### src/rtl/alu_pkg.sv
// Shared opcode constants, controller state encoding and opcode classification helpers
// used by the issue controller and the ALU.
package alu_pkg;

  localparam logic [3:0] OP_NOP    = 4'd0;
  localparam logic [3:0] OP_LD     = 4'd1;
  localparam logic [3:0] OP_ADD    = 4'd2;
  localparam logic [3:0] OP_SUB    = 4'd3;
  localparam logic [3:0] OP_AND    = 4'd4;
  localparam logic [3:0] OP_OR     = 4'd5;
  localparam logic [3:0] OP_XOR    = 4'd6;
  localparam logic [3:0] OP_NOT    = 4'd7;
  localparam logic [3:0] OP_CMP_EQ = 4'd8;
  localparam logic [3:0] OP_CMP_GT = 4'd9;
  localparam logic [3:0] OP_CMP_LT = 4'd10;
  localparam logic [3:0] OP_ST     = 4'd11;

  typedef enum logic [1:0] {
    StIdle,
    StIssue,
    StCapture,
    StResp
  } state_e;

  function automatic logic is_alu_op(logic [3:0] op);
    return (op >= OP_ADD) && (op <= OP_CMP_LT);
  endfunction

  function automatic logic is_cmp_op(logic [3:0] op);
    return (op >= OP_CMP_EQ) && (op <= OP_CMP_LT);
  endfunction

  function automatic logic is_ov_op(logic [3:0] op);
    return (op == OP_ADD) || (op == OP_SUB);
  endfunction

  function automatic logic is_illegal_op(logic [3:0] op);
    return op > OP_ST;
  endfunction

endpackage

### src/rtl/alu_resp_reg.sv
// Response holding register with valid/ready handshake and the retired-instruction counter.
module alu_resp_reg (
  input  logic        clk_i,
  input  logic        rst_i,
  input  logic        load_i,
  input  logic [7:0]  data_i,
  input  logic        cmp_i,
  input  logic        ov_i,
  input  logic        err_i,
  input  logic        ready_i,
  output logic        valid_o,
  output logic [7:0]  data_o,
  output logic        cmp_o,
  output logic        ov_o,
  output logic        err_o,
  output logic [15:0] count_o
);

  logic        valid_q, valid_d;
  logic [7:0]  data_q, data_d;
  logic        cmp_q, cmp_d;
  logic        ov_q, ov_d;
  logic        err_q, err_d;
  logic [15:0] count_q, count_d;

  always_comb begin
    valid_d = valid_q;
    data_d  = data_q;
    cmp_d   = cmp_q;
    ov_d    = ov_q;
    err_d   = err_q;
    count_d = count_q;
    if (load_i) begin
      valid_d = 1'b1;
      data_d  = data_i;
      cmp_d   = cmp_i;
      ov_d    = ov_i;
      err_d   = err_i;
    end else if (valid_q && ready_i) begin
      // Fields stay put after retire; only valid drops.
      valid_d = 1'b0;
      count_d = count_q + 16'd1;
    end
  end

  always_ff @(posedge clk_i) begin
    if (rst_i) begin
      valid_q <= 1'b0;
      data_q  <= 8'h00;
      cmp_q   <= 1'b0;
      ov_q    <= 1'b0;
      err_q   <= 1'b0;
      count_q <= 16'h0000;
    end else begin
      valid_q <= valid_d;
      data_q  <= data_d;
      cmp_q   <= cmp_d;
      ov_q    <= ov_d;
      err_q   <= err_d;
      count_q <= count_d;
    end
  end

  assign valid_o = valid_q;
  assign data_o  = data_q;
  assign cmp_o   = cmp_q;
  assign ov_o    = ov_q;
  assign err_o   = err_q;
  assign count_o = count_q;

endmodule

### src/rtl/alu_issue_ctrl.sv
// Accumulator-style issue controller: accepts one instruction, sequences the ALU through
// ISSUE/CAPTURE, updates the accumulator and holds the response until it is consumed.
module alu_issue_ctrl
  import alu_pkg::*;
(
  input  logic        CLK,
  input  logic        CPU_Reset,
  input  logic        INS_Valid,
  output logic        INS_Ready,
  input  logic [3:0]  INS_OPCode,
  input  logic [7:0]  INS_Operand,
  output logic [3:0]  ALU_OPCode,
  output logic [7:0]  ALU_A,
  output logic [7:0]  ALU_B,
  output logic        COMPARATORREG_EN,
  output logic        OV_EN,
  input  logic [7:0]  ALU_Resoult,
  input  logic        ALU_ComparatorResoult,
  input  logic        ALU_OV,
  output logic        RES_Valid,
  input  logic        RES_Ready,
  output logic [7:0]  RES_Data,
  output logic        RES_Cmp,
  output logic        RES_OV,
  output logic        RES_Err,
  output logic [15:0] INS_Count
);

  state_e     state_q, state_d;
  logic [7:0] acc_q, acc_d;
  logic [3:0] op_q, op_d;
  logic [7:0] opnd_q, opnd_d;

  logic       resp_load;
  logic [7:0] resp_data;
  logic       resp_cmp;
  logic       resp_ov;
  logic       resp_err;

  always_comb begin
    state_d   = state_q;
    acc_d     = acc_q;
    op_d      = op_q;
    opnd_d    = opnd_q;
    resp_load = 1'b0;
    resp_data = 8'h00;
    resp_cmp  = 1'b0;
    resp_ov   = 1'b0;
    resp_err  = 1'b0;
    unique case (state_q)
      StIdle: begin
        if (INS_Valid) begin
          op_d   = INS_OPCode;
          opnd_d = INS_Operand;
          if (is_alu_op(INS_OPCode)) begin
            state_d = StIssue;
          end else begin
            // Direct path: response is ready one edge after accept.
            state_d   = StResp;
            resp_load = 1'b1;
            resp_err  = is_illegal_op(INS_OPCode);
            resp_data = acc_q;
            if (INS_OPCode == OP_LD) begin
              resp_data = INS_Operand;
              acc_d     = INS_Operand;
            end
          end
        end
      end
      StIssue: begin
        state_d = StCapture;
      end
      StCapture: begin
        state_d   = StResp;
        resp_load = 1'b1;
        resp_cmp  = is_cmp_op(op_q) && ALU_ComparatorResoult;
        resp_ov   = is_ov_op(op_q) && ALU_OV;
        if (is_cmp_op(op_q)) begin
          resp_data = acc_q;
        end else begin
          resp_data = ALU_Resoult;
          acc_d     = ALU_Resoult;
        end
      end
      StResp: begin
        if (RES_Valid && RES_Ready) begin
          state_d = StIdle;
        end
      end
      default: state_d = StIdle;
    endcase
  end

  always_ff @(posedge CLK) begin
    if (CPU_Reset) begin
      state_q <= StIdle;
      acc_q   <= 8'h00;
      op_q    <= OP_NOP;
      opnd_q  <= 8'h00;
    end else begin
      state_q <= state_d;
      acc_q   <= acc_d;
      op_q    <= op_d;
      opnd_q  <= opnd_d;
    end
  end

  // Ready is held low while reset is asserted so every output reads 0 under reset.
  assign INS_Ready        = (state_q == StIdle) && !CPU_Reset;
  assign ALU_OPCode       = (state_q == StIssue) ? op_q : OP_NOP;
  assign COMPARATORREG_EN = (state_q == StIssue) && is_cmp_op(op_q);
  assign OV_EN            = (state_q == StIssue) && is_ov_op(op_q);
  assign ALU_A            = acc_q;
  assign ALU_B            = opnd_q;

  alu_resp_reg u_resp (
    .clk_i   (CLK),
    .rst_i   (CPU_Reset),
    .load_i  (resp_load),
    .data_i  (resp_data),
    .cmp_i   (resp_cmp),
    .ov_i    (resp_ov),
    .err_i   (resp_err),
    .ready_i (RES_Ready),
    .valid_o (RES_Valid),
    .data_o  (RES_Data),
    .cmp_o   (RES_Cmp),
    .ov_o    (RES_OV),
    .err_o   (RES_Err),
    .count_o (INS_Count)
  );

endmodule
### config.mk
export PLATFORM = ihp-sg13g2
export DESIGN_NAME = alu_issue_ctrl
export DESIGN_NICKNAME = d
export VERILOG_FILES = /design/src/rtl/alu_pkg.sv /design/src/rtl/alu_resp_reg.sv /design/src/rtl/alu_issue_ctrl.sv
export SDC_FILE = /design/constraint.sdc
export NUM_CORES = 1
export LEC_CHECK = 0
export BUFFER_PORTS_ARGS = -buffer_cell sg13g2_buf_2
export CAP_MARGIN = 0
export CORE_MARGIN = 24
export CORE_UTILIZATION = 48
export CTS_CLUSTER_DIAMETER = 120
export DETAILED_ROUTE_END_ITERATION = 6
export MAX_ROUTING_LAYER = Metal4
export PLACE_DENSITY = 0.87
export SYNTH_ARGS = -nofsm -noshare
export SYNTH_HDL_FRONTEND = slang
export SYNTH_SLANG_ARGS = --single-unit
### constraint.sdc
create_clock -name CLK -period 1.2 [get_ports CLK]
set_input_delay 0.18 -clock CLK [delete_from_list [all_inputs] [get_ports CLK]]
set_output_delay 0.18 -clock CLK [all_outputs]
set_load 0.02 [all_outputs]
# ---- Yosys cells after proc, flatten, opt, wreduce, memory -nomap -nowiden
# Index checks and enable logic that the tools add are counted.
dict set report op_classes {
  addsub 1
  n_lt_le_gt_ge 5
  n_eq_ne 9
  n_mux 23
  bitwise 1
  n_reduce_logical 17
}
# op count
set op_table {}
lappend op_table {{$mux W8} 6}
lappend op_table {{$pmux W8 S2} 2}
lappend op_table {{$add A16 B1 Y16 const B} 1}
lappend op_table {{$mux W1} 9}
lappend op_table {{$eq A4 B2 Y1 const B} 2}
lappend op_table {{$le A4 B4 Y1 const B} 2}
lappend op_table {{$logic_and A1 B1 Y1} 8}
lappend op_table {{$pmux W2 S4} 1}
lappend op_table {{$mux W2} 3}
lappend op_table {{$reduce_and A2 Y1} 3}
lappend op_table {{$eq A2 B2 Y1 const B} 2}
lappend op_table {{$eq A4 B1 Y1 const B} 1}
lappend op_table {{$ge A4 B2 Y1 const B} 1}
lappend op_table {{$ge A4 B4 Y1 const B} 1}
lappend op_table {{$gt A4 B4 Y1 const B} 1}
lappend op_table {{$mux W4} 1}
lappend op_table {{$ne A2 B2 Y1 const B} 2}
lappend op_table {{$reduce_bool A2 Y1} 2}
lappend op_table {{$reduce_and A3 Y1} 1}
lappend op_table {{$eq A2 B1 Y1 const B} 1}
lappend op_table {{$logic_not A2 Y1} 1}
lappend op_table {{$ne A2 B1 Y1 const B} 1}
lappend op_table {{$pmux W1 S2} 1}
lappend op_table {{$logic_not A1 Y1} 1}
lappend op_table {{2 further kinds} 2}
dict set report word_totals {
  ff_bits 50
  input_bits 26
  out_inout_bits 51
}

# ---- Longest topological paths before layout
# Gate-level depths: netlist of run 1.
dict set report depth {
  word_depth 7
  depth_mapped 7
}

# ---- Modules after synthesis
# A second synthesis of run 1 with hierarchy kept.
dict set report unflattened {
  hier_cells 290
  area_unflattened_um2 4758.9
}
# module instances cells_each area_per_inst_um2 seq_area_each_um2
set by_module_without_submodules {}
lappend by_module_without_submodules {alu_resp_reg 1 141 2445.8 1371.7}
lappend by_module_without_submodules {alu_issue_ctrl 1 149 2313.1 1077.8}

# ---- Least setup slack after synthesis of run 1
# Ideal clock, no wire load.
dict set report synth_path {
  path_type {reg-to-reg}
  from {register u_resp.count_q[7] (netlist: u_resp.count_o[7])}
  to {register u_resp.count_q[14] (netlist: u_resp.count_o[14])}
  arrival_time_ps 1088
  required_time_ps 1078
  slack_ps -10
  path_stages_with_launch 6
  path_buffers 0
  synth_period_minus_slack_ps 1210
  cell_sequence {dfrbpq_1 nand4_1 nor3_2 nand4_1 nor4_1 mux2_1}
}
dict set report synth_between {
  elab_chain_len 1
}
# element line
set synth_lines {}
lappend synth_lines {{from (decl)} alu_resp_reg.sv:24} ;# logic [15:0] count_q, count_d;
lappend synth_lines {{from (signal assigned)} alu_resp_reg.sv:60} ;# count_q <= count_d;
lappend synth_lines {{$add A16 B1 Y16} alu_resp_reg.sv:42} ;# count_d = count_q + 16'd1;
# Every way passes these cells.
# A chain may end at the register's enable or synchronous reset.

# ---- Worst setup path after layout of run 1
dict set report layout_path {
  from {register u_resp.count_q[0] (netlist: u_resp.count_o[0])}
  to {register u_resp.count_q[8] (netlist: u_resp.count_o[8])}
}
# Same word-level chain as after synthesis.

==> results.json, run 1 <==
{
  "criticalPathCategory": "reg -> reg",
  "postRouteAntennaNets": 0,
  "synthesis.area_per_instance_um2": 16.7,
  "drv_fanout": 0,
  "clock.fmax_mhz": 882,
  "final_layout_size_suffix_gt1_frac": 0.256,
  "cellLeakagePower_nw": 226,
  "detailed_place_hpwl_mm": 8.82,
  "post_dp_cell_area_um2": 5990,
  "drtPass1Iterations": 4,
  "portBuffers": 76,
  "synth_top_cells_by_area": "dfrbpq_1 52%, a21oi_1 8.9%, nand2_1 8.5%",
  "maxCapViolations": 0,
  "filler_cell_count": 479,
  "synthMuxAreaShare": 0.0811,
  "regToRegSetupSlack_ns": 0.07,
  "synth_cells": 282,
  "critPathLaunchType": "flip-flop",
  "finalWirelength_mm": 11.0,
  "result_of_the_run": "finished, final reports clean",
  "synthesis.area_um2": 4700,
  "cp-end-kind": "flip-flop",
  "finalNetCount": 472,
  "clock_tree_from_tritoncts": "built",
  "drt_iter0_markers": 231,
  "regToRegEndpoint": "u_resp.count_o[8]",
  "synth-simple-area-share": 0.224,
  "routed-via-count": 2449,
  "wire_length_of_the_first_global_routing_pass_mm": 16.8,
  "max_slew.worst_pin.slew_ns": 0.199,
  "power.total_mw": 3.45,
  "grt_antenna_before_repair": 0,
  "number_of_hold_violations_in_the_final_report": 0,
  "htreeDepth": 3,
  "first_global_vias": 2521,
  "placement_rows": 25,
  "netlist.top_cell.by_area": "dfrbpq_1",
  "setup_slack_after_layout_ns": 0.0660,
  "drc": 0,
  "cts_inserted_buffers": 9,
  "finish.cell_count_without_fillers": 450,
  "max-slew-margin-rel": 0.920,
  "clock_path_buffers": 2,
  "worst_hold_path_type": "in -> reg",
  "grt-ovfl-total": 0,
  "largest_net_degree_at_the_start_of_global_routing": 9,
  "well_tap_count": 0,
  "clkSlewWorstSetupHoldPaths_ns": 0.05,
  "num_io_pins": 77,
  "timing.setup.tns_ns": 0,
  "synth.yosys.warnings": 1,
  "synth_ff_type": "dfrbpq_1",
  "dominant_combinational_cell_family_by_area_after_synthesis": "simple AND/OR/NAND/NOR gates",
  "area_growth_pct": 33.0,
  "drt-vias-per-instance": 5.44,
  "worst_hold_startpoint": "INS_Operand[0]",
  "drt-wirelength-per-cell_um": 24.4,
  "rr_startpoint": "u_resp.count_o[0]",
  "core_footprint_um2": 9340,
  "hold-path-endpoint": "ALU_B[0]",
  "synth_compound_gate_area_share": 0.139,
  "clock_sink_count": 50,
  "report.final.slew_viol_count": 0,
  "synth_largest_type_area_fraction": 0.522,
  "post-route-min-period_ns": 1.13,
  "worstHoldPathCells": 3,
  "worst_skew_pair.late_latency_ns": 0.23,
  "synth_seq_area_share": 0.522,
  "cellPowerDensity_nw_per_um2": 553,
  "antenna_cells_inserted": 0,
  "critical_path_peak_fanout": 5,
  "finalClockSkew_ns": 0.00674,
  "yosys.cell_types.count": 31,
  "cts_root_buffer": "buf_4",
  "numPlacedInstances": 433,
  "final_cell_area_um2": 6240,
  "period_utilization": 0.945,
  "global_route.usage.total": 0.0958,
  "floorplan_die_width_um": 147,
  "synth_xor_xnor_area_share": 0,
  "fp.dieArea_um2": 21600,
  "die_h_um": 147,
  "vdd_ir_drop_max_uv": 5650,
  "placer_congestion": 0.671,
  "placement.setup.worst_slack_ns": -0.00691,
  "rsz0062_at_grt": "true",
  "cts_hold_buf": 0,
  "floorplan.initialDensity": 0.503,
  "synth.ff_latch_count": 50,
  "critPathRequiredTime_ns": 1.30,
  "finalSetupViolCount": 0,
  "reg2regPathDepth": 5,
  "timing.critical_path.arrival_ns": 1.24
}
[stage by stage]
step	hold slack (ns)	util
detailed placement	0.291	0.641
finish	0.124	0.668
CTS	0.112	0.661
global placement	0.284	0.641
floorplan	0.286	-
global route	0.111	0.668
[cells in the mapped netlist, drive strengths merged (2+ instances only)]
cell and number:
a21o 2, a21oi 46, a22oi 8, and2 9
buf 14, dfrbpq 50, inv 6, mux2 21
nand2 56, nand2b 4, nand3 6, nand4 5
nor2 11, nor2b 7, nor3 6, nor4 3
o21ai 12, or3 9, or4 2
[registers in the layout, indices dropped and copies added, names as in the netlist]
name	count
u_resp.err_o	1
u_resp.cmp_o	1
u_resp.data_o	8
ALU_A	8
ALU_B	8
state_q	2
u_resp.valid_o	1
op_q	4
u_resp.ov_o	1
u_resp.count_o	16
[where the power goes]
| part | total (mW) | internal (mW) | switching [mW] |
|---|---|---|---|
| Sequential | 2.39 | 2.35 | 0.0393 |
| Combinational | 0.404 | 0.171 | 0.234 |
| Clock | 0.663 | 0.292 | 0.371 |
| Total | 3.45 | 2.81 | 0.643 |
[repair_timing]
item                                    CTS  global route
resized for setup                         3            13
setup buffers                             0             2
hold endpoints to repair                  0             0
endpoints found under the setup margin    3            37
pin swaps                                 0             5
[final cells by class]
class	count	area (um^2)	area share
clock buffer	9	131	0.0209
clock inverter	6	32.7	0.00523
inverter	6	32.7	0.00523
multi-input combinational	210	2140	0.343
sequential	50	2460	0.393
tie	50	363	0.0581
timing repair buffer	119	1090	0.174
[critical path, cell delays in order (launching register included)]
cell and delay, ns:
dfrbpq_2 0.22, nand3_1 0.12, nor2_1 0.10, nand4_1 0.20, or4_2 0.29, a21oi_1 0.09
[per-layer routing]
| layer | track usage | vias to the layer above | wire length, um |
|---|---|---|---|
| Metal2 | 0.184 | 1089 | 6130 |
| Metal5 | - | - | 0 |
| Metal3 | 0.101 | 57 | 4550 |
| Metal4 | 0 | 0 | 288 |
| Metal1 | - | 1303 | - |
[worst max-delay path by stage]
stage / cells past startpoint / from / endpoint
floorplan: 5 / u_resp.count_o[7] / u_resp.count_o[14]
global placement: 7 / INS_OPCode[1] / u_resp.count_o[7]
detailed placement: 7 / INS_OPCode[2] / u_resp.data_o[2]
CTS: 6 / u_resp.count_o[7] / u_resp.count_o[14]
global route: 6 / u_resp.count_o[9] / u_resp.count_o[15]
finish: 5 / u_resp.count_o[0] / u_resp.count_o[8]
[cells by family after synthesis]
family / Yosys count
buffers and inverters: 21
flip-flops: 50
AO/OA/AOI/OAI: 69
AND/OR/NAND/NOR: 120
other: 1
multiplexers: 21
[cell usage in the layout (no fill, tap or decap), types with 4 or more instances in the layout]
cell      Yosys  routed
a21oi_1      46      46
a22oi_1       8       8
and2_1        9       9
buf_1        11      32
buf_2         3      82
buf_4         0      10
buf_8         0       4
dfrbpq_1     50      46
dfrbpq_2      0       4
inv_1         6      12
mux2_1       21      21
nand2_1      55      53
nand2b_1      4       4
nand3_1       6       6
nand4_1       5       5
nor2_1       10       9
nor2b_1       6       4
nor3_1        5       4
o21ai_1      12      12
or3_1         8       8
tiehi         1      50
Note: power is estimated with default switching activity, not from simulation.
==> run 2, diff against run 1 <==
CTS_CLUSTER_SIZE = 4   (was unset)
RECOVER_POWER = 100   (was unset)
==> run 2 against run 1 <==
Net effect:
- largest power group unchanged
- sequential cell count unchanged
- sequential share of layout area up 0.57 points
- combinational power shrank 4%
- sequential power hardly changed
- via count is 0.49% lower
- utilization shrank 1.0 points
==> results.json, run 2 (synthesized netlist as in run 1, its figures left out) <==
{
  "placement.setup.worst_slack_ns": -0.00691,
  "drt-vias-per-instance": 5.42,
  "drt_iter0_markers": 250,
  "cts_root_buffer": "buf_4",
  "clock.fmax_mhz": 865,
  "placer_congestion": 0.671,
  "max-slew-margin-rel": 0.919,
  "filler_cell_count": 514,
  "cells_along_the_critical_path": "nand3_1 > nor2_1 > nand4_1 > or4_2 > a21oi_1",
  "drc": 0,
  "antenna_cells_inserted": 0,
  "fp.dieArea_um2": 21600,
  "layout_commonest_cell": "buf_1",
  "post-route-min-period_ns": 1.16,
  "floorplan_die_width_um": 147,
  "layout.core_utilization": 0.658,
  "rsz0062_at_grt": "true",
  "clock_sink_count": 50,
  "global_route.usage.total": 0.0958,
  "cellPowerDensity_nw_per_um2": 558,
  "critPathRequiredTime_ns": 1.30,
  "worst_hold_startpoint": "INS_Operand[0]",
  "routed-via-count": 2437,
  "cellLeakagePower_nw": 223,
  "cp-end-kind": "flip-flop",
  "portBuffers": 76,
  "hold-path-endpoint": "ALU_B[0]",
  "numPlacedInstances": 433,
  "holdWs_ns": 0.122,
  "largest_net_degree_at_the_start_of_global_routing": 9,
  "floorplan.initialDensity": 0.503,
  "critical_path_peak_fanout": 4,
  "drt-wirelength-per-cell_um": 24.2,
  "result_of_the_run": "finished, final reports clean",
  "vdd_ir_drop_max_uv": 4980,
  "first_global_vias": 2521,
  "critPathLaunchType": "flip-flop",
  "setup_slack_after_layout_ns": 0.0444,
  "final_cell_area_um2": 6150,
  "multi_input_comb_area_um2": 2140,
  "worst_skew_pair.late_latency_ns": 0.23,
  "commonest_cells_after_routing_fill_and_taps_aside": "76 x buf_1, 54 x nand2_1, 50 x tiehi",
  "finalSetupViolCount": 0,
  "criticalPathCategory": "reg -> reg",
  "critical_path.startpoint": "u_resp.valid_o",
  "power.total_mw": 3.43,
  "clock_tree_from_tritoncts": "built",
  "cts_inserted_buffers": 9,
  "area_growth_pct": 31.0,
  "finish.cell_count_without_fillers": 450,
  "cts_hold_buf": 0,
  "clock_path_buffers": 2,
  "crit_buf_inv": 0,
  "critical_path_cell_with_the_highest_stage_delay": "or4_2",
  "final_layout_size_suffix_gt1_frac": 0.151,
  "clkSlewWorstSetupHoldPaths_ns": 0.05,
  "regToRegEndpoint": "u_resp.count_o[8]",
  "reg2regPathDepth": 5,
  "htreeDepth": 3,
  "worst-path-stages": 5,
  "timing.critical_path.arrival_ns": 1.26,
  "finalNetCount": 472,
  "detailed_place_hpwl_mm": 8.82,
  "core_footprint_um2": 9340,
  "grt_antenna_before_repair": 0,
  "grt-ovfl-total": 0,
  "worst_hold_path_type": "in -> reg",
  "worstHoldPathCells": 3,
  "finalWirelength_mm": 10.9,
  "report.final.slew_viol_count": 0,
  "largest_register_ffs": 16,
  "well_tap_count": 0,
  "postRouteAntennaNets": 0,
  "maxCapViolations": 0,
  "drv_fanout": 0,
  "post_dp_cell_area_um2": 5990,
  "seqCellArea_um2": 2450,
  "cp_top_family": "simple AND/OR/NAND/NOR gates",
  "die_h_um": 147,
  "finalClockSkew_ns": 0.00457,
  "max_slew.worst_pin.slew_ns": 0.202,
  "rr_startpoint": "u_resp.valid_o",
  "number_of_hold_violations_in_the_final_report": 0,
  "wire_length_of_the_first_global_routing_pass_mm": 16.8,
  "regToRegSetupSlack_ns": 0.04,
  "placement_rows": 25,
  "timing.setup.tns_ns": 0,
  "drtPass1Iterations": 4,
  "period_utilization": 0.963,
  "num_io_pins": 77,
  "cp_slowest_stage_delay_ns": 0.29
}
run 2: cell type report:
cell class	count	area share
flip-flops and latches	50	0.399
clock buffers	9	0.0212
clock inverters	6	0.00531
tie cells	50	0.0590
multi-input cells	210	0.347
inverters	6	0.00531
repair buffers	119	0.163
run 2: power breakdown:
part           internal, mW  switching (mW)
clock                 0.292           0.367
sequential             2.35          0.0376
combinational         0.157           0.232
total                  2.79           0.637
run 2: worst max-delay path by stage:
stage,end
detailed placement,u_resp.data_o[2]
floorplan,u_resp.count_o[14]
finish,u_resp.count_o[8]
global placement,u_resp.count_o[7]
CTS,u_resp.count_o[14]
global route,u_resp.count_o[15]
run 2: timing repair:
| item | 4_1_cts | 5_1_grt |
|---|---|---|
| resized for setup | 3 | 13 |
| setup buffers | 0 | 2 |
| setup endpoints to repair | 3 | 37 |
| pin swaps | 0 | 5 |
run 2: routing by layer:
metal,up-vias,global-route usage,wire (um)
Metal5,-,-,0
Metal4,0,0,332
Metal3,63,0.101,4510
Metal2,1071,0.184,6070
Metal1,1303,-,-
run 2: worst register-to-register path, delay by kind of cell (launching register included):
family          cells  stage delay, ns
flops               1            0.23
simple gates        4            0.72
compound gates      1            0.09
==> run 3, diff against run 2 <==
GPL_TIMING_DRIVEN = 0   (was unset)
==> run 3 against run 2 <==
Net effect:
- the flow now finishes with violations (negative setup slack)
- maximum frequency decreased by 5.2%
- sequential power about the same
- worst hold slack worse by 0.018 ns
- clock-buffer cell count unchanged
- die area did not move
- clock power is 0.8% higher
- utilization is 1.7 points higher
- routed wire length rose by 10%
- final cell count increased by 2.7%
- critical endpoint unchanged
- largest power group unchanged
- highest routed layer unchanged
==> results.json, run 3 (synthesized netlist as in run 1, its figures left out) <==
{
  "holdWs_ns": 0.104,
  "grt_antenna_before_repair": 0,
  "htreeDepth": 3,
  "well_tap_count": 0,
  "num_io_pins": 77,
  "routed-via-count": 2610,
  "area_growth_pct": 34.4,
  "die_h_um": 147,
  "layout.core_utilization": 0.676,
  "clock_tree_from_tritoncts": "built",
  "cells_along_the_critical_path": "nand3_1 > nor2_2 > nand4_1 > or4_2 > a21oi_1",
  "drv_fanout": 0,
  "max_slew.worst_pin.slew_ns": 0.228,
  "cellLeakagePower_nw": 221,
  "numPlacedInstances": 421,
  "cp_top_family": "simple AND/OR/NAND/NOR gates",
  "finish.cell_count_without_fillers": 462,
  "largest_net_degree_at_the_start_of_global_routing": 9,
  "number_of_hold_violations_in_the_final_report": 0,
  "cts_root_buffer": "buf_4",
  "worst_hold_path_type": "in -> reg",
  "global_route.usage.total": 0.101,
  "drtPass1Iterations": 4,
  "clock.fmax_mhz": 821,
  "detailed_place_hpwl_mm": 9.16,
  "largest_register_ffs": 16,
  "antenna_cells_inserted": 0,
  "portBuffers": 75,
  "crit_buf_inv": 0,
  "violated_checks": "negative setup slack",
  "core_footprint_um2": 9340,
  "post_dp_cell_area_um2": 5840,
  "cellPowerDensity_nw_per_um2": 547,
  "finalClockSkew_ns": 0.00859,
  "final_cell_area_um2": 6310,
  "critPathRequiredTime_ns": 1.31,
  "critical_path_cell_with_the_highest_stage_delay": "or4_2",
  "max-slew-margin-rel": 0.909,
  "clkSlewWorstSetupHoldPaths_ns": 0.05,
  "post-route-min-period_ns": 1.22,
  "clock_sink_count": 50,
  "clock_path_buffers": 2,
  "wire_length_of_the_first_global_routing_pass_mm": 17.4,
  "criticalPathCategory": "reg -> reg",
  "critical_path_peak_fanout": 5,
  "result_of_the_run": "finished with violations",
  "drt_iter0_markers": 264,
  "layout_commonest_cell": "buf_1",
  "finalNetCount": 484,
  "rsz0062_at_grt": "true",
  "placement_rows": 25,
  "first_global_vias": 2526,
  "worst_skew_pair.late_latency_ns": 0.24,
  "maxCapViolations": 0,
  "cts_hold_buf": 0,
  "report.final.slew_viol_count": 0,
  "placer_congestion": 0.672,
  "finalSetupViolCount": 3,
  "postRouteAntennaNets": 0,
  "cp-end-kind": "flip-flop",
  "setup_slack_after_layout_ns": -0.0186,
  "vdd_ir_drop_max_uv": 4660,
  "drt-wirelength-per-cell_um": 26.0,
  "cp_slowest_stage_delay_ns": 0.29,
  "commonest_cells_after_routing_fill_and_taps_aside": "72 x buf_1, 53 x nand2_1, 52 x buf_2",
  "drt-vias-per-instance": 5.65,
  "period_utilization": 1.02,
  "drc": 0,
  "grt-ovfl-total": 0,
  "finalWirelength_mm": 12.0,
  "fp.dieArea_um2": 21600,
  "cts_inserted_buffers": 9,
  "floorplan_die_width_um": 147,
  "timing.critical_path.arrival_ns": 1.33,
  "power.total_mw": 3.45,
  "critPathLaunchType": "flip-flop",
  "final_layout_size_suffix_gt1_frac": 0.216,
  "floorplan.initialDensity": 0.503
}
==> run 3: layout make-up <==
class	count	area [um^2]
clock inverters	6	32.7
multi-input cells	210	2150
plain buffers	15	123
inverters	6	34.5
tie cells	50	363
clock buffers	9	131
flip-flops and latches	50	2470
repair buffers	116	1000
fillers	472	3030
==> run 3: through the flow <==
| step | setup TNS, ns | setup slack [ns] |
|---|---|---|
| after floorplan | 0 | 0.0105 |
| after global placement | -1.56 | -0.0884 |
| after detailed placement | -6.56 | -0.340 |
| after CTS | -0.0116 | -0.00579 |
| after global routing | -0.418 | -0.0540 |
| final | -0.0251 | -0.0186 |
==> run 3: worst paths after layout <==
path / startpoint / to / slack [ns] / cells past startpoint
min: CPU_Reset / u_resp.count_o[1] / 0.10 / 2
max: u_resp.count_o[0] / u_resp.count_o[8] / -0.02 / 5
min reg2reg: u_resp.data_o[7] / u_resp.data_o[7] / 0.30 / 2
max reg2reg: u_resp.count_o[0] / u_resp.count_o[8] / -0.02 / 5
==> run 3: what timing repair did <==
| action | in CTS | in global routing |
|---|---|---|
| endpoints found under the setup margin | 36 | 39 |
| setup buffers | 2 | 24 |
| gates resized for setup | 20 | 23 |
| pin swaps | 2 | 7 |
==> run 3: metal layers <==
| metal | global-route usage | routed length, um |
|---|---|---|
| Metal2 | 0.194 | 6570 |
| Metal3 | 0.106 | 4930 |
| Metal4 | 0.000637 | 497 |
| Metal5 | - | 0 |
==> run 3: power by group <==
group | switching (mW) | internal (mW) | total, mW
combinational | 0.245 | 0.157 | 0.402
clock | 0.372 | 0.292 | 0.664
sequential | 0.0386 | 2.35 | 2.39
